==> src/rtl/stage_sequencer.sv <==
// stage_sequencer: per-stage read/write step sequencing for one layer pass.
// The read side walks stages 0..last_q, each nstep_q cycles long. The write
// side replays the read beat stream WR_LAT cycles later through a shift
// register. hold freezes every sequencing register for back-pressure.
module stage_sequencer #(
    parameter int unsigned STEP_W = 8,
    parameter int unsigned WR_LAT = 3
) (
    input  logic              clk,
    input  logic              rst,
    input  logic              start,
    input  logic [STEP_W-1:0] nstep,
    input  logic [3:0]        last_stage,
    input  logic              hold,
    output logic [3:0]        rd_stage,
    output logic [STEP_W-1:0] rd_step,
    output logic              rd_lstep,
    output logic              rd_valid,
    output logic [3:0]        wr_stage,
    output logic              wr_lstep,
    output logic              wr_valid,
    output logic              busy,
    output logic              done
);

    localparam int unsigned STAGE_W   = 4;
    localparam int unsigned TAIL      = WR_LAT - 1;
    localparam logic [STAGE_W-1:0] MAX_STAGE = STAGE_W'(9);

    typedef enum logic [1:0] {
        IDLE  = 2'd0,
        RUN   = 2'd1,
        DRAIN = 2'd2
    } state_t;

    // One beat of the read stream as carried down the write pipeline.
    typedef struct packed {
        logic               valid;
        logic [STAGE_W-1:0] stage;
        logic               lstep;
    } beat_t;

    state_t             state;
    logic [STEP_W-1:0]  nstep_q;
    logic [STAGE_W-1:0] last_q;
    beat_t              pipe [WR_LAT];

    logic [STEP_W-1:0]  nstep_eff;
    logic [STAGE_W-1:0] last_eff;
    beat_t              rd_beat;
    beat_t              wr_tail;
    logic               final_wr;

    // Values captured at start: zero steps means one step, stage index capped at 9.
    assign nstep_eff = (nstep == '0) ? STEP_W'(1) : nstep;
    assign last_eff  = (last_stage > MAX_STAGE) ? MAX_STAGE : last_stage;

    // Last step of the current read stage, derived from registered state only.
    assign rd_lstep = rd_valid && (rd_step == (nstep_q - STEP_W'(1)));

    // Beat entering the write pipeline; idle slots carry all zeros.
    assign rd_beat.valid = rd_valid;
    assign rd_beat.stage = rd_valid ? rd_stage : '0;
    assign rd_beat.lstep = rd_lstep;

    // Write outputs are the pipeline tail.
    assign wr_tail  = pipe[TAIL];
    assign wr_valid = wr_tail.valid;
    assign wr_stage = wr_tail.stage;
    assign wr_lstep = wr_tail.lstep;

    // Final write beat of the pass is sitting at the tail.
    assign final_wr = wr_tail.valid && wr_tail.lstep && (wr_tail.stage == last_q);

    // Sequencing FSM, read counters and write pipeline.
    always_ff @(posedge clk) begin
        if (!rst) begin
            state    <= IDLE;
            nstep_q  <= STEP_W'(1);
            last_q   <= '0;
            rd_stage <= '0;
            rd_step  <= '0;
            rd_valid <= 1'b0;
            busy     <= 1'b0;
            done     <= 1'b0;
            for (int i = 0; i < int'(WR_LAT); i++) begin
                pipe[i] <= '0;
            end
        end else begin
            case (state)
                IDLE: begin
                    for (int i = 0; i < int'(WR_LAT); i++) begin
                        pipe[i] <= '0;
                    end
                    if (start) begin
                        nstep_q  <= nstep_eff;
                        last_q   <= last_eff;
                        rd_stage <= '0;
                        rd_step  <= '0;
                        rd_valid <= 1'b1;
                        busy     <= 1'b1;
                        done     <= 1'b0;
                        state    <= RUN;
                    end else if (!hold) begin
                        done <= 1'b0;
                    end
                end

                RUN: begin
                    if (!hold) begin
                        pipe[0] <= rd_beat;
                        for (int i = 1; i < int'(WR_LAT); i++) begin
                            pipe[i] <= pipe[i-1];
                        end
                        if (rd_lstep) begin
                            rd_step <= '0;
                            if (rd_stage == last_q) begin
                                rd_valid <= 1'b0;
                                rd_stage <= '0;
                                state    <= DRAIN;
                            end else begin
                                rd_stage <= rd_stage + STAGE_W'(1);
                            end
                        end else begin
                            rd_step <= rd_step + STEP_W'(1);
                        end
                    end
                end

                DRAIN: begin
                    if (!hold) begin
                        pipe[0] <= rd_beat;
                        for (int i = 1; i < int'(WR_LAT); i++) begin
                            pipe[i] <= pipe[i-1];
                        end
                        if (final_wr) begin
                            busy  <= 1'b0;
                            done  <= 1'b1;
                            state <= IDLE;
                        end
                    end
                end

                default: begin
                    busy  <= 1'b0;
                    done  <= 1'b0;
                    state <= IDLE;
                end
            endcase
        end
    end

endmodule

==> config.mk <==
export PLATFORM = ihp-sg13g2
export DESIGN_NAME = stage_sequencer
export DESIGN_NICKNAME = d
export VERILOG_FILES = /design/src/rtl/stage_sequencer.sv
export SDC_FILE = /design/constraint.sdc
export NUM_CORES = 1
export LEC_CHECK = 0
export BUFFER_PORTS_ARGS = -buffer_cell sg13g2_buf_2
export CAP_MARGIN = 5
export CORE_MARGIN = 22
export CORE_UTILIZATION = 57
export DETAILED_ROUTE_END_ITERATION = 6
export PLACE_DENSITY = 0.82
export SLEW_MARGIN = 10
export SYNTH_ARGS = -nofsm -noshare
export SYNTH_HDL_FRONTEND = slang
export SYNTH_SLANG_ARGS = --single-unit
==> constraint.sdc <==
create_clock -name clk -period 1.73 [get_ports clk]
set_clock_uncertainty 0.1 [all_clocks]
set_input_delay 0.0865 -clock clk [delete_from_list [all_inputs] [get_ports clk]]
set_output_delay 0.0865 -clock clk [all_outputs]
set_load 0.02 [all_outputs]
==> ihp-sg13g2_excerpts/config.mk <==
# Excerpt of ihp-sg13g2/config.mk
# The design's config.mk overrides what is set with ?=.
export DONT_USE_CELLS += \
sg13g2_lgcp_1 \
sg13g2_sighold \
sg13g2_slgcp_1 \
sg13g2_dfrbp_2
export IO_PLACER_V ?= Metal2
export IO_PLACER_H ?= Metal3
export MIN_ROUTING_LAYER    ?= Metal2
export MAX_ROUTING_LAYER    ?= Metal5
==> ihp-sg13g2_excerpts/tech.lef <==
# Excerpt of ihp-sg13g2/lef/sg13g2_tech.lef
LAYER Metal2
  TYPE ROUTING ;
  DIRECTION VERTICAL ;
  PITCH 0.48 ;
  WIDTH 0.20 ;
END Metal2
LAYER Metal3
  TYPE ROUTING ;
  DIRECTION HORIZONTAL ;
  PITCH 0.42 ;
  WIDTH 0.20 ;
END Metal3
LAYER Metal4
  TYPE ROUTING ;
  DIRECTION VERTICAL ;
  PITCH 0.48 ;
  WIDTH 0.20 ;
END Metal4
LAYER Metal5
  TYPE ROUTING ;
  DIRECTION HORIZONTAL ;
  PITCH 0.42 ;
  WIDTH 0.20 ;
END Metal5
# Excerpt of ihp-sg13g2/lef/sg13g2_stdcell.lef
SITE CoreSite
  CLASS CORE ;
  SIZE 0.48 BY 3.78 ;
END CoreSite
==> ihp-sg13g2_excerpts/setRC.tcl <==
# Excerpt of ihp-sg13g2/setRC.tcl
# kohm/um and pF/um, for estimates until the routed wires are extracted.
set_layer_rc -layer Metal2 -resistance 2.53519E-03 -capacitance 1.69121E-04
set_layer_rc -layer Metal3 -resistance 1.54329E-03 -capacitance 1.82832E-04
set_layer_rc -layer Metal4 -resistance 6.31424E-04 -capacitance 1.66454E-04
set_layer_rc -layer Metal5 -resistance 6.84051E-04 -capacitance 8.57431E-05
set_wire_rc -signal -resistance 2.07259E-03 -capacitance 1.73072E-04
set_wire_rc -clock -resistance 2.48603E-03 -capacitance 1.44812E-04
==> ihp-sg13g2_excerpts/cells.lib <==
/* An excerpt, not the whole library; the values are those that the flow read. It holds, for a
   selection of cell families, the type with the most instances after synthesis (run 1). Some cells
   of the worst setup path after synthesis (run 1) are included. Delay tables are given for some
   arcs of that path, cut to the rows and columns near its slews and loads. Of an arc's conditions,
   only those that set its delay on the path are kept. Other cells, attributes and tables are
   omitted. */
/* ihp-sg13g2/lib/sg13g2_stdcell_typ_1p20V_25C.lib */
library (sg13g2_stdcell_typ_1p20V_25C) {
  delay_model : table_lookup;
  capacitive_load_unit (1,pf);
  leakage_power_unit : "1pW";
  time_unit : "1ns";
  voltage_unit : "1V";
  input_threshold_pct_fall : 50;
  input_threshold_pct_rise : 50;
  nom_temperature : 25;
  nom_voltage : 1.2;
  output_threshold_pct_fall : 50;
  output_threshold_pct_rise : 50;
  slew_lower_threshold_pct_fall : 20;
  slew_lower_threshold_pct_rise : 20;
  slew_upper_threshold_pct_fall : 80;
  slew_upper_threshold_pct_rise : 80;
  operating_conditions (sg13g2_stdcell_typ_1p20V_25C) {
    process : 1;
    temperature : 25;
    voltage : 1.2;
  }
  lu_table_template (TIMING_DELAY_7x7ds1) {
    variable_1 : input_net_transition;
    variable_2 : total_output_net_capacitance;
  }
  cell (sg13g2_a221oi_1) {
    area : 14.5152;
    pin (Y) {
      direction : "output";
      function : "!((A1*A2)+(B1*B2)+C1)";
      timing () {
        related_pin : "B1";
        timing_sense : negative_unate;
        timing_type : combinational;
        when : "(A1 * !A2 * B2 * !C1)";
        cell_rise (TIMING_DELAY_7x7ds1) {
          index_1 ("0.0186, 0.0966");
          index_2 ("0.001, 0.0234, 0.039");
          values ( \
            "0.0954356, 0.296232, 0.433787", \
            "0.122105, 0.32595, 0.464102" \
          );
        }
      }
    }
    pin (A1) {
      direction : "input";
      capacitance : 0.00296655;
      rise_capacitance : 0.00294125;
      fall_capacitance : 0.00299185;
    }
    pin (A2) {
      direction : "input";
      capacitance : 0.00300247;
      rise_capacitance : 0.00305076;
      fall_capacitance : 0.00295419;
    }
    pin (B1) {
      direction : "input";
      capacitance : 0.00292453;
      rise_capacitance : 0.00291621;
      fall_capacitance : 0.00293285;
    }
    pin (B2) {
      direction : "input";
      capacitance : 0.00302059;
      rise_capacitance : 0.00308525;
      fall_capacitance : 0.00295594;
    }
    pin (C1) {
      direction : "input";
      capacitance : 0.0028559;
      rise_capacitance : 0.00293337;
      fall_capacitance : 0.00277843;
    }
  }
  cell (sg13g2_buf_8) {
    area : 23.5872;
    pin (X) {
      direction : "output";
      function : "A";
      timing () {
        related_pin : "A";
        timing_sense : positive_unate;
        timing_type : combinational;
        cell_rise (TIMING_DELAY_7x7ds1) {
          index_1 ("0.0186, 0.0966");
          index_2 ("0.001, 0.1872, 0.312");
          values ( \
            "0.0558704, 0.128711, 0.172578", \
            "0.0936785, 0.167695, 0.211413" \
          );
        }
      }
    }
    pin (A) {
      direction : "input";
      capacitance : 0.00856578;
      rise_capacitance : 0.00870885;
      fall_capacitance : 0.00842272;
    }
  }
  cell (sg13g2_dfrbpq_1) {
    area : 48.9888;
    cell_leakage_power : 510.516;
    pin (Q) {
      direction : "output";
      function : "IQ";
      timing () {
        related_pin : "CLK";
        timing_sense : non_unate;
        timing_type : rising_edge;
        cell_rise (TIMING_DELAY_7x7ds1) {
          index_1 ("0.0186, 0.0966");
          index_2 ("0.0234, 0.039");
          values ( \
            "0.221556, 0.264872", \
            "0.259702, 0.303134" \
          );
        }
      }
    }
    pin (CLK) {
      direction : "input";
      capacitance : 0.00276968;
      rise_capacitance : 0.00296935;
      fall_capacitance : 0.00253673;
    }
    pin (D) {
      direction : "input";
      capacitance : 0.00141962;
      rise_capacitance : 0.00140953;
      fall_capacitance : 0.00142972;
    }
    pin (RESET_B) {
      direction : "input";
      capacitance : 0.00508666;
      rise_capacitance : 0.00509659;
      fall_capacitance : 0.00507838;
    }
    ff (IQ,IQN) {
      clear : "RESET_B'";
      clocked_on : "CLK";
      next_state : "D";
    }
  }
  cell (sg13g2_inv_1) {
    area : 5.4432;
    cell_leakage_power : 63.0032;
    pin (Y) {
      direction : "output";
      function : "!(A)";
    }
    pin (A) {
      direction : "input";
      capacitance : 0.00286745;
      rise_capacitance : 0.0029192;
      fall_capacitance : 0.00281571;
    }
  }
  cell (sg13g2_nand2_1) {
    area : 7.2576;
    cell_leakage_power : 81.2456;
    pin (Y) {
      direction : "output";
      function : "!(A*B)";
    }
    pin (A) {
      direction : "input";
      capacitance : 0.00288593;
      rise_capacitance : 0.00292764;
      fall_capacitance : 0.00284422;
    }
    pin (B) {
      direction : "input";
      capacitance : 0.00297812;
      rise_capacitance : 0.00309603;
      fall_capacitance : 0.0028602;
    }
  }
  cell (sg13g2_o21ai_1) {
    area : 9.072;
    pin (Y) {
      direction : "output";
      function : "!((A1+A2)*B1)";
      timing () {
        related_pin : "A1";
        timing_sense : negative_unate;
        timing_type : combinational;
        cell_rise (TIMING_DELAY_7x7ds1) {
          index_1 ("0.0186, 0.0966, 0.174");
          index_2 ("0.001, 0.0234");
          values ( \
            "0.0668415, 0.223627", \
            "0.0953483, 0.256032", \
            "0.113884, 0.283765" \
          );
        }
      }
    }
    pin (A1) {
      direction : "input";
      capacitance : 0.00337155;
      rise_capacitance : 0.00346418;
      fall_capacitance : 0.00327892;
    }
    pin (A2) {
      direction : "input";
      capacitance : 0.0033406;
      rise_capacitance : 0.00352754;
      fall_capacitance : 0.00315366;
    }
    pin (B1) {
      direction : "input";
      capacitance : 0.00320963;
      rise_capacitance : 0.00329962;
      fall_capacitance : 0.00311964;
    }
  }
  cell (sg13g2_xnor2_1) {
    area : 14.5152;
    pin (Y) {
      direction : "output";
      function : "!(A^B)";
      timing () {
        related_pin : "A";
        timing_sense : non_unate;
        timing_type : combinational;
        cell_rise (TIMING_DELAY_7x7ds1) {
          index_1 ("0.0966, 0.174");
          index_2 ("0.001, 0.0234");
          values ( \
            "0.0819378, 0.218583", \
            "0.0990472, 0.246367" \
          );
        }
      }
    }
    pin (A) {
      direction : "input";
      capacitance : 0.00562179;
      rise_capacitance : 0.00565498;
      fall_capacitance : 0.0055886;
    }
    pin (B) {
      direction : "input";
      capacitance : 0.00508831;
      rise_capacitance : 0.00510961;
      fall_capacitance : 0.00506701;
    }
  }
}
; ---- Cells and area after synthesis (run 1), for the excerpt's cell types
[synth_cells_by_type]
columns = cell_type, n, total_area_um2
row1 = dfrbpq_1, 47, 2302.5
row2 = nand2_1, 28, 203.2
row3 = inv_1, 26, 141.5
row4 = xnor2_1, 17, 246.8
row5 = o21ai_1, 16, 145.2
row6 = a221oi_1, 2, 29.0
row7 = buf_8, 1, 23.6
row8 = types not in the excerpt (23), 122, 1205.9
row9 = total, 259, 4297.6

; ---- Worst setup path after synthesis (run 1), arc by arc
; Ideal clock, no wire load.
[synth_launch]
path_type = reg2reg
launch_clk_at_ns = 0.0000
[synth_path_arcs]
columns = cell_type, arc, edges, input_transition_ns, load_pF, cell_delay_ns, t_out_ns
row1 = dfrbpq_1, CLK -> Q, rise -> rise, 0.0000, 0.0377, 0.2521, 0.2521
row2 = xnor2_1, A -> Y, rise -> rise, 0.1603, 0.0114, 0.1635, 0.4157
row3 = and3_1, C -> X, rise -> rise, 0.1336, 0.0035, 0.1504, 0.5660
row4 = o21ai_1, A1 -> Y, rise -> fall, 0.0353, 0.0029, 0.0604, 0.6265
row5 = a221oi_1, B1 -> Y, fall -> rise, 0.0559, 0.0083, 0.1740, 0.8005
row6 = and2_1, B -> X, rise -> rise, 0.1731, 0.0087, 0.1470, 0.9475
row7 = buf_8, A -> X, rise -> rise, 0.0516, 0.0351, 0.0853, 1.0327
row8 = nand3_1, A -> Y, rise -> fall, 0.0322, 0.0129, 0.1216, 1.1544
row9 = o21ai_1, A1 -> Y, fall -> rise, 0.1366, 0.0014, 0.1080, 1.2623
[synth_capture]
t_arrival_ns = 1.2623
required_time_ns = 1.5005
setup_slack_ns = 0.2382

==> summary.txt, run 1 <==
Status: completed
P_leak: 0.145 uW
Hold Path End: state[0]$_SDFFE_PN0P_
Avg Cell Area, Syn: 16.6 sq um
Max Freq: 626 MHz
CP max stage cell: or4_1
TritonCTS clock tree: done
Core Util, Final: 74.6%
GRT Total Usage: 6.74%
Number of fill cells: 318
Reg area: 2300 sq um
Initial Util: 59.8%
Inst Count DP: 341
R2R cell count: 7
DR vias: 1999
Die height: 131 microns
Area growth syn-to-layout: 24.7%
Yosys reg bits: 47
Hold WC Path Type: input pin to flop
# port buffers: 37
Core area: 7190 sq um
Hold path depth: 3
Final hold viol count: 0
Part of the cycle the worst path needs: 92.3%
Layout net count: 385
FF-to-FF End: rd_stage[2]$_SDFFE_PN0P_
Fin crit period: 1.60 ns
Total CTS buffers: 9
RSZ-0062 raised after global routing: no
Critical path type: flop to output port
Skew-Pair Late Insertion Delay: 0.23 ns
Main synth FF type: dfrbpq_1
Most frequent cell after synthesis: dfrbpq_1
R2R Setup Slk: 0.15 ns
Most common library cells after synthesis: dfrbpq_1 (47), nand2_1 (28), inv_1 (26)
Synth Cell Area: 4300 sq um
Well tap count: 0
Worst r2r src: nstep_q[2]$_SDFFE_PN0P_
Crit end category: output port
Synth unique cells: 30
Final Hold Slack: 0.0379 ns
Hold Crit Start: start
Slew @ Worst Pin: 0.324 ns
Max FO, Critical Path: 6
Die Wd: 131 microns
GRT overflow: 0
Max-fanout violation count: 0
CTS root buffer: buf_4
Antenna cells: 0
Initial DRT Pass Iterations: 4
Sequential fraction of the synthesis area: 53.6%
Detailed Place HPWL: 6110 microns
Worst EP arrival: 1.41 ns
Area leader, netlist: dfrbpq_1
Avg Vias per Cell: 5.43
Die area: 17100 sq um
Syn. warnings: 1
Max-cap viol count: 0
Initial antenna violation count: 0
Iter 0 DRT Violations: 138
Clk slew on worst S/H paths: 0.05 ns
Worst VDD drop: 4550 uV
Setup violations, final: 0
PwrDens: 397 nW/um^2
Total power: 2130 uW
CP top delay family: simple AND/OR/NAND/NOR gates
CP Cell Sequence: or4_1 > xor2_1 > nand3b_1 > a221oi_1 > and2_2 > buf_2
Share of cells above drive strength 1: 14.7%
Clock sink total: 47
Drt wl/cell: 22.1 microns
Slew HR: 87.1%
Final ANT Viol Nets: 0
Critical Path RT: 1.54 ns
Final cell count without fillers: 368
Startpoint Class: flop
Pin count of the biggest net entering global routing: 9
Number of global-route vias before repair: 2084
H-tree level count: 3
GP Congestion: 0.517
Buf/Inv on CP: 1
Synth area leaders: dfrbpq_1 (54%), xnor2_1 (5.7%), nand2_1 (4.7%), a22oi_1 (4.5%), a21oi_1 (3.8%)
Drt drc: 0
Final wirelength: 8150 microns
Area of the multi-input gates: 1750 sq um
Share of the synthesized area in the top cell type: 53.6%
Final Max Tran Viols: 0
Post-route setup TNS: 0 ns
Row count: 22
Clk buf depth: 2
Crit path largest cell delay: 0.26 ns
First-pass GRT wire length: 13000 microns
Mapped Cells: 259
# IOs: 38
through the flow:
stage,cell area [sq um],setup slack (ns)
floorplan,4630,0.238
global placement,4940,0.166
detailed placement,4940,0.0653
CTS,5340,0.00846
global route,5360,0.0115
finish,5360,0.134
where the power goes:
| part | internal (uW) | switching [uW] |
|---|---|---|
| sequential | 1500 | 20.4 |
| combinational | 87.0 | 100 |
| clock | 193 | 230 |
worst reg2reg max path: cells and delay by family, from the launching register on:
| kind | cells | stage delay [ns] |
|---|---|---|
| xor+xnor | 1 | 0.11 |
| flops | 1 | 0.23 |
| simple gates | 4 | 0.72 |
| compound gates | 2 | 0.28 |
area by class of cell:
| class | count | area share (%) |
|---|---|---|
| Multi-Input combinational cell | 173 | 32.6 |
| Timing Repair Buffer | 65 | 12.8 |
| Sequential cell | 47 | 43.0 |
| Clock inverter | 1 | 0.102 |
| Inverter | 26 | 2.64 |
| Tie cell | 47 | 6.37 |
| Clock buffer | 9 | 2.44 |
worst max path at each step:
stage,cells past startpoint,startpoint,end,slack [ns]
3_5_place_dp,7,nstep_q[0]$_SDFFE_PN1P_,rd_stage[2]$_SDFFE_PN0P_,0.07
6_report,6,nstep_q[2]$_SDFFE_PN0P_,rd_lstep,0.13
3_3_place_gp,7,nstep_q[0]$_SDFFE_PN1P_,rd_stage[2]$_SDFFE_PN0P_,0.17
5_1_grt,6,nstep_q[2]$_SDFFE_PN0P_,rd_lstep,0.01
4_1_cts,6,nstep_q[2]$_SDFFE_PN0P_,rd_lstep,0.008
2_1_floorplan,8,rd_step[5]$_SDFFE_PN0P_,rd_stage[1]$_SDFFE_PN0P_,0.24
placed cells by master (no fill, tap or decap):
| cell type | count |
|---|---|
| dfrbpq_1 | 47 |
| tiehi | 47 |
| buf_2 | 39 |
| inv_1 | 27 |
| nand2_1 | 27 |
| a21oi_1 | 18 |
| a22oi_1 | 18 |
| xnor2_1 | 17 |
| o21ai_1 | 16 |
| nor2_1 | 16 |
| dlygate4sd3_1 | 16 |
| buf_1 | 10 |
| nand3_1 | 9 |
| buf_4 | 9 |
| nand2b_1 | 8 |
| nand3b_1 | 5 |
| xor2_1 | 5 |
| nor3_1 | 4 |
| nor2b_1 | 4 |
| nand4_1 | 4 |
| a21o_1 | 3 |
| and3_1 | 3 |
| or4_1 | 2 |
| a221oi_1 | 2 |
| and2_1 | 2 |
| or2_1 | 2 |
| or2_2 | 1 |
| nor3_2 | 1 |
| mux2_2 | 1 |
| and2_2 | 1 |
| a21oi_2 | 1 |
| nand2_2 | 1 |
| nor4_1 | 1 |
| and4_1 | 1 |
routing by layer:
| metal | wire, microns | share of wire, % | global-route usage (%) | vias to the layer above |
|---|---|---|---|---|
| Metal1 | - | - | - | 1077 |
| Metal3 | 3520 | 43 | 10.1 | 48 |
| Metal4 | 251 | 3.1 | 0.108 | 0 |
| Metal5 | 0 | 0 | 0 | - |
| Metal2 | 4380 | 54 | 17.7 | 874 |
sequential cells by signal, summed over array words and instances (netlist names):
name	cells
busy	1
done	1
rd_valid	1
state	2
rd_step	8
rd_stage	4
pipe	18
last_q	4
nstep_q	8
logic make-up after synthesis:
group | count (synthesis) | share of synthesized area, %
and+or+nand+nor | 92 | 19.0
xor gates and xnor gates | 22 | 7.43
buffers and inverters | 38 | 5.70
muxes | 1 | 0.464
AOI/OAI and AO/OA | 58 | 13.6
other | 1 | 0.169
DFF | 47 | 53.6
timing repair:
item / CTS / global route
hold buffers: 16 / 0
resized for setup: 0 / 4
setup buffers: 0 / 1
endpoints found under the setup margin: 0 / 6
endpoints found under the hold margin: 14 / 0
Power figures use the tool's default switching activity.
==> inputs of run 2 (changes only) <==
--- a/config.mk
+++ b/config.mk
@@ -10,7 +10,8 @@
 export CORE_MARGIN = 22
 export CORE_UTILIZATION = 57
 export DETAILED_ROUTE_END_ITERATION = 6
-export PLACE_DENSITY = 0.82
+export PLACE_DENSITY_LB_ADDON = 0.15
+export RECOVER_POWER = 100
 export SLEW_MARGIN = 10
 export SYNTH_ARGS = -nofsm -noshare
 export SYNTH_HDL_FRONTEND = slang
==> run 2 against run 1 <==
  * Maximum frequency fell by 0.66%
  * Non-clock buffer count stayed put
  * Sequential power hardly changed
  * First-iteration DRC count fell by 30%
  * Total power is 0.51% lower
  * Global-route usage decreased by 0.24 points
  * Largest power group unchanged
==> summary.txt, run 2 (same netlist as run 1, synthesis figures left out) <==
Area growth syn-to-layout: 23.6%
Iter 0 DRT Violations: 97 (-30%)
Max-cap viol count: 0 (unchanged)
Inst Count DP: 341 (unchanged)
Initial DRT Pass Iterations: 4 (unchanged)
GP Congestion: 0.513 (-0.64%)
Clock sink total: 47 (unchanged)
Max Freq: 622 MHz (-0.66%)
Setup violations, final: 0 (unchanged)
Metal4 wire length: 127 microns (-49%)
Avg Vias per Cell: 5.33 (-1.8%)
# port buffers: 37 (unchanged)
Well tap count: 0 (unchanged)
Die height: 131 microns (unchanged)
Initial Util: 59.8% (unchanged)
Cell Int Power: 1770 uW (-0.26%)
CTS root buffer: buf_4
TritonCTS clock tree: done
Drt drc: 0 (unchanged)
Number of global-route vias before repair: 2004 (-3.8%)
Max reg flops: 18 (unchanged)
Final Max Tran Viols: 0 (unchanged)
Share of cells above drive strength 1: 7.88% (-6.8 points)
Status: completed
Hold path depth: 3 (unchanged)
H-tree level count: 3 (unchanged)
PwrDens: 398 nW/um^2 (+0.34%)
Total CTS buffers: 9 (unchanged)
Core Util, Final: 73.9% (-0.63 points)
GRT Total Usage: 6.50% (-0.24 points)
Clk slew on worst S/H paths: 0.05 ns (about the same)
Skew-Pair Late Insertion Delay: 0.23 ns (about the same)
Slew @ Worst Pin: 0.340 ns (+0.0167 ns)
Crit end category: output port
Post-route setup TNS: 0 ns (unchanged)
Layout net count: 385 (unchanged)
Die Wd: 131 microns (unchanged)
Part of the power in registers: 71.7% (+0.4 points)
Drt wl/cell: 21.1 microns (-4.7%)
Antenna cells: 0 (unchanged)
Worst EP arrival: 1.42 ns (about the same)
Part of the cycle the worst path needs: 92.9% (+0.62 points)
Switch share: 16.3% (-0.21 points)
Max FO, Critical Path: 4 (-2)
Final cell count without fillers: 368 (unchanged)
R2R cell count: 8 (+1)
Metal2 WL: 4120 microns (-6.0%)
P_leak: 0.141 uW (-2.8%)
First-pass GRT wire length: 12500 microns (-4.0%)
Largest regs: pipe (18), nstep_q (8), rd_step (8)
Sw Pwr: 345 uW (-1.8%)
Die area: 17100 sq um (unchanged)
Most frequent cells in the layout: dfrbpq_1 (47), tiehi (47), buf_1 (33)
Final hold viol count: 0 (unchanged)
Worst VDD drop: 2860 uV (-37%)
Hold WC Path Type: input pin to flop
Max-fanout violation count: 0 (unchanged)
Row count: 22 (unchanged)
Clock network fraction of design power: 19.8% (about the same)
Comb power frac: 8.5% (-0.3 points)
Detailed Place HPWL: 5950 microns (-2.7%)
Total power: 2120 uW (-0.51%)
Critical path type: flop to output port
Metal3 wire len: 3520 microns (about the same)
Critical Path RT: 1.54 ns (about the same)
Fin crit period: 1.61 ns (+0.0107 ns)
Pin count of the biggest net entering global routing: 9 (unchanged)
Startpoint Class: flop
Clk buf depth: 2 (unchanged)
Final wirelength: 7770 microns (-4.7%)
DR vias: 1963 (-1.8%)
GRT overflow: 0 (unchanged)
Largest Register: pipe
Slew HR: 86.4% (-0.67 points)
Final ANT Viol Nets: 0 (unchanged)
# IOs: 38 (unchanged)
Core area: 7190 sq um (unchanged)
Initial antenna violation count: 0 (unchanged)
-- run 2: cell types whose count changed in the layout (fill, tap and decap cells not counted) --
| cell | delta |
|---|---|
| buf_1 | +23 |
| buf_4 | +1 |
| a21oi_2 | -1 |
| nand2_1 | +1 |
| nand2_2 | -1 |
| buf_2 | -24 |
| a21oi_1 | +1 |
-- run 2: power groups by stage --
stage	Clock (uW)	Combinational, uW	Sequential, uW
after floorplan	0	109	1540
after global placement	0	152	1540
after detailed placement	0	156	1540
after CTS	430	178	1520
after global routing	464	198	1520
final	419	180	1520
-- run 2: worst paths after layout --
| path | slack (ns) | from | to |
|---|---|---|---|
| min | 0.04 | start | state[0]$_SDFFE_PN0P_ |
| max | 0.12 | nstep_q[1]$_SDFFE_PN0P_ | rd_lstep |
| max reg2reg | 0.15 | nstep_q[1]$_SDFFE_PN0P_ | rd_stage[2]$_SDFFE_PN0P_ |
| min reg2reg | 0.21 | pipe[0][9]$_DFFE_PP_ | pipe[0][15]$_DFFE_PP_ |
-- run 2: cell type report --
cell class              instances  area [sq um]
flip-flops and latches         47          2300
fillers                       340          1870
multi-input cells             173          1740
repair buffers                 65           651
tie cells                      47           341
inverters                      26           142
clock buffers                   9           131
clock inverters                 1          5.44
-- run 2: stage by stage --
step / worst slack (ns) / hold WS [ns] / cell area (sq um)
2_1_floorplan: 0.238 / 0.0902 / 4630
3_3_place_gp: 0.198 / 0.168 / 4940
3_5_place_dp: 0.131 / 0.169 / 4940
4_1_cts: 0.0845 / 0.0213 / 5340
5_1_grt: -0.00225 / 0.0158 / 5310
6_report: 0.123 / 0.0355 / 5310
-- run 2: what timing repair did --
action,4_1_cts,5_1_grt
endpoints found under the setup margin,0,5
endpoints found under the hold margin,14,0
gates resized for setup,0,1
hold buffers,16,0
setup buffers,0,1
-- run 2: worst max-delay path, stage by stage, from the launching register on --
cell      delay (ns)
dfrbpq_1        0.21
or4_1           0.28
xor2_1          0.10
nand3b_1        0.09
a221oi_1        0.22
and2_2          0.19
buf_2           0.11
-- run 2: per-layer routing --
layer | vias up | share of wire, % | track usage, %
Metal1 | 1086 | - | -
Metal2 | 851 | 53 | 16.0
Metal3 | 26 | 45 | 10.6
Metal4 | 0 | 1.6 | 0
Metal5 | - | 0 | 0
==> inputs of run 3 (changes only) <==
--- a/config.mk
+++ b/config.mk
@@ -8,10 +8,10 @@
 export BUFFER_PORTS_ARGS = -buffer_cell sg13g2_buf_2
 export CAP_MARGIN = 5
 export CORE_MARGIN = 22
-export CORE_UTILIZATION = 57
+export CORE_UTILIZATION = 59
 export DETAILED_ROUTE_END_ITERATION = 6
 export PLACE_DENSITY_LB_ADDON = 0.15
-export RECOVER_POWER = 100
+export RECOVER_POWER = 50
 export SLEW_MARGIN = 10
 export SYNTH_ARGS = -nofsm -noshare
 export SYNTH_HDL_FRONTEND = slang
==> constraint.sdc (replaced) <==
create_clock -name clk -period 1.9 [get_ports clk]
set_clock_uncertainty 0.1 [all_clocks]
set_input_delay 0.095 -clock clk [delete_from_list [all_inputs] [get_ports clk]]
set_output_delay 0.095 -clock clk [all_outputs]
set_load 0.02 [all_outputs]
==> run 3 against run 2 <==
  * Non-clock buffer count shrank 5
  * Largest power group unchanged
  * Utilization grew 0.59 points
  * Flip-flop and latch count is the same
==> summary.txt, run 3 (same netlist as run 1, synthesis figures left out) <==
Final Max Tran Viols: 0 (unchanged)
Crit end category: flop
Setup violations, final: 0 (unchanged)
Post-route design area: 5270 sq um (-0.89%)
Pin count of the biggest net entering global routing: 9 (unchanged)
Part of the cycle the worst path needs: 92.5%
GP Congestion: 0.518 (+0.95%)
Max-fanout violation count: 0 (unchanged)
Metal3 Use GR: 10.4% (-0.20 points)
Post-route setup TNS: 0 ns (unchanged)
Status: completed
Part of the power in registers: 71.9% (+0.2 points)
CP top delay family: buffers and inverters
# port buffers: 37 (unchanged)
Worst EP arrival: 1.76 ns (+0.34 ns)
Initial antenna violation count: 0 (unchanged)
Buf/Inv on CP: 3 (+2)
Area growth syn-to-layout: 22.5%
H-tree level count: 3 (unchanged)
Post-CTS setup buffers: 0 (unchanged)
Iter 0 DRT Violations: 85 (-12%)
Critical path type: flop to flop
Drt wl/cell: 21.1 microns (-0.18%)
Reg area: 2300 sq um (unchanged)
Worst VDD drop: 3580 uV (+25%)
Die Wd: 129 microns (-1.1%)
Final wirelength: 7650 microns (-1.5%)
Max Freq: 569 MHz
TritonCTS clock tree: done
PwrDens: 365 nW/um^2 (-8.4%)
Most frequent cells in the layout: dfrbpq_1 (47), tiehi (47), buf_1 (29)
CTS root buffer: buf_4
Largest regs: pipe (18), nstep_q (8), rd_step (8)
Detailed Place HPWL: 5830 microns (-2.0%)
Max FO, Critical Path: 8 (+4)
Dpl cell area: 4920 sq um (-0.44%)
Clk slew on worst S/H paths: 0.04 ns (about the same)
First-pass GRT wire length: 12300 microns (-1.6%)
Row count: 22 (unchanged)
Final ANT Viol Nets: 0 (unchanged)
Skew-Pair Late Insertion Delay: 0.23 ns (about the same)
Well tap count: 0 (unchanged)
Busiest grt layer: Metal2
Core area: 7070 sq um (-1.7%)
Share of cells above drive strength 1: 7.99% (+0.11 points)
Comb power frac: 8.4% (about the same)
Clock network fraction of design power: 19.7% (about the same)
Initial DRT Pass Iterations: 4 (unchanged)
Largest Register: pipe
Drt drc: 0 (unchanged)
Sw Pwr: 309 uW (-10%)
Number of fill cells: 364 (+7.1%)
Number of global-route vias before repair: 2025 (+1.0%)
Crit path largest cell delay: 0.41 ns (+0.13 ns)
Hold WC Path Type: input pin to flop
GRT Total Usage: 6.79% (+0.29 points)
Avg Vias per Cell: 5.34 (+0.19%)
Clock sink total: 47 (unchanged)
GR Metal4 Demand/Resource: 0% (unchanged)
Metal3 wire len: 3310 microns (-6.0%)
# IOs: 38 (unchanged)
GR Metal2 Demand/Resource: 17.7% (+1.6 points)
GRT overflow: 0 (unchanged)
Final hold viol count: 0 (unchanged)
Slew @ Worst Pin: 0.297 ns (-0.0430 ns)
Cell Int Power: 1610 uW (-9.0%)
CP max stage cell: dlygate4sd3_1
P_leak: 0.130 uW (-7.4%)
RSZ-0062 raised after global routing: no
Slew HR: 88.1% (+1.7 points)
Die height: 129 microns (-1.1%)
Initial Util: 60.8% (+1.0 points)
Startpoint Class: flop
Layout net count: 380 (-1.3%)
CP Cell Sequence: buf_1 > nand2b_1 > a21oi_2 > nand2_1 > buf_1 > nand2_1 > nand3_1 > dlygate4sd3_1
DR vias: 1940 (-1.2%)
Clk buf depth: 2 (unchanged)
Fin crit period: 1.76 ns
Switch share: 16.1% (-0.20 points)
Metal4 wire length: 145 microns (+14%)
Max reg flops: 18 (unchanged)
Critical Path RT: 1.91 ns (+0.37 ns)
Max-cap viol count: 0 (unchanged)
Antenna cells: 0 (unchanged)
Total CTS buffers: 9 (unchanged)
Area of the multi-input gates: 1740 sq um (+0.21%)
Die area: 16700 sq um (-2.3%)
Metal2 WL: 4190 microns (+1.8%)
[run 3: changes by cell type in the layout (fill, tap and decap cells not counted), sizes merged]
cell,delta
dlygate4sd3,-1
buf,-4
[run 3: path summary, 6_finish.rpt]
| check | start | end | slack [ns] | cells past startpoint |
|---|---|---|---|---|
| max | state[0]$_SDFFE_PN0P_ | nstep_q[0]$_SDFFE_PN1P_ | 0.14 | 8 |
| min | start | state[0]$_SDFFE_PN0P_ | 0.06 | 3 |
| max reg2reg | state[0]$_SDFFE_PN0P_ | nstep_q[0]$_SDFFE_PN1P_ | 0.14 | 8 |
| min reg2reg | pipe[0][9]$_DFFE_PP_ | pipe[0][15]$_DFFE_PP_ | 0.21 | 2 |
[run 3: layout make-up]
cell class / instances / share of cell area [%]
Clock buffer: 9 / 2.48
Clock inverter: 1 / 0.103
Inverter: 26 / 2.69
Multi-Input combinational cell: 173 / 33.1
Sequential cell: 47 / 43.7
Tie cell: 47 / 6.48
Timing Repair Buffer: 60 / 11.4
[run 3: per-stage QoR]
stage          power (uW)  util (%)  cells  worst slack (ns)  hold WS, ns
3_5_place_dp         1540      69.7    338             0.281        0.177
3_3_place_gp         1530      69.7    338             0.328        0.173
2_1_floorplan        1500         -    305             0.408       0.0987
4_1_cts              1930      75.1    363             0.185       0.0499
6_report             1920      74.5    363             0.142       0.0585
5_1_grt              1990      74.5    363           0.00354       0.0378
[run 3: per-layer routing]
metal / share of wire (%) / vias up
Metal1: - / 1067
Metal2: 55 / 849
Metal3: 43 / 24
Metal4: 1.9 / 0
Metal5: 0 / -
[run 3: repair_timing]
| action | in CTS | in global routing |
|---|---|---|
| hold endpoints to repair | 13 | 0 |
| gates resized for setup | 0 | 0 |
| hold buffers | 15 | 0 |
[run 3: worst register-to-register path: stages, from the launching register on]
cell and delay [ns]:
dfrbpq_1 0.21, buf_1 0.14, nand2b_1 0.10, a21oi_2 0.17
nand2_1 0.18, buf_1 0.18, nand2_1 0.07, nand3_1 0.09
dlygate4sd3_1 0.41
[run 3: power groups by stage]
stage          registers (uW)  logic [uW]  clock network [uW]
5_1_grt                  1380         180                 424
6_report                 1380         162                 378
4_1_cts                  1380         159                 388
2_1_floorplan            1400        99.0                   0
3_3_place_gp             1400         136                   0
3_5_place_dp             1400         139                   0
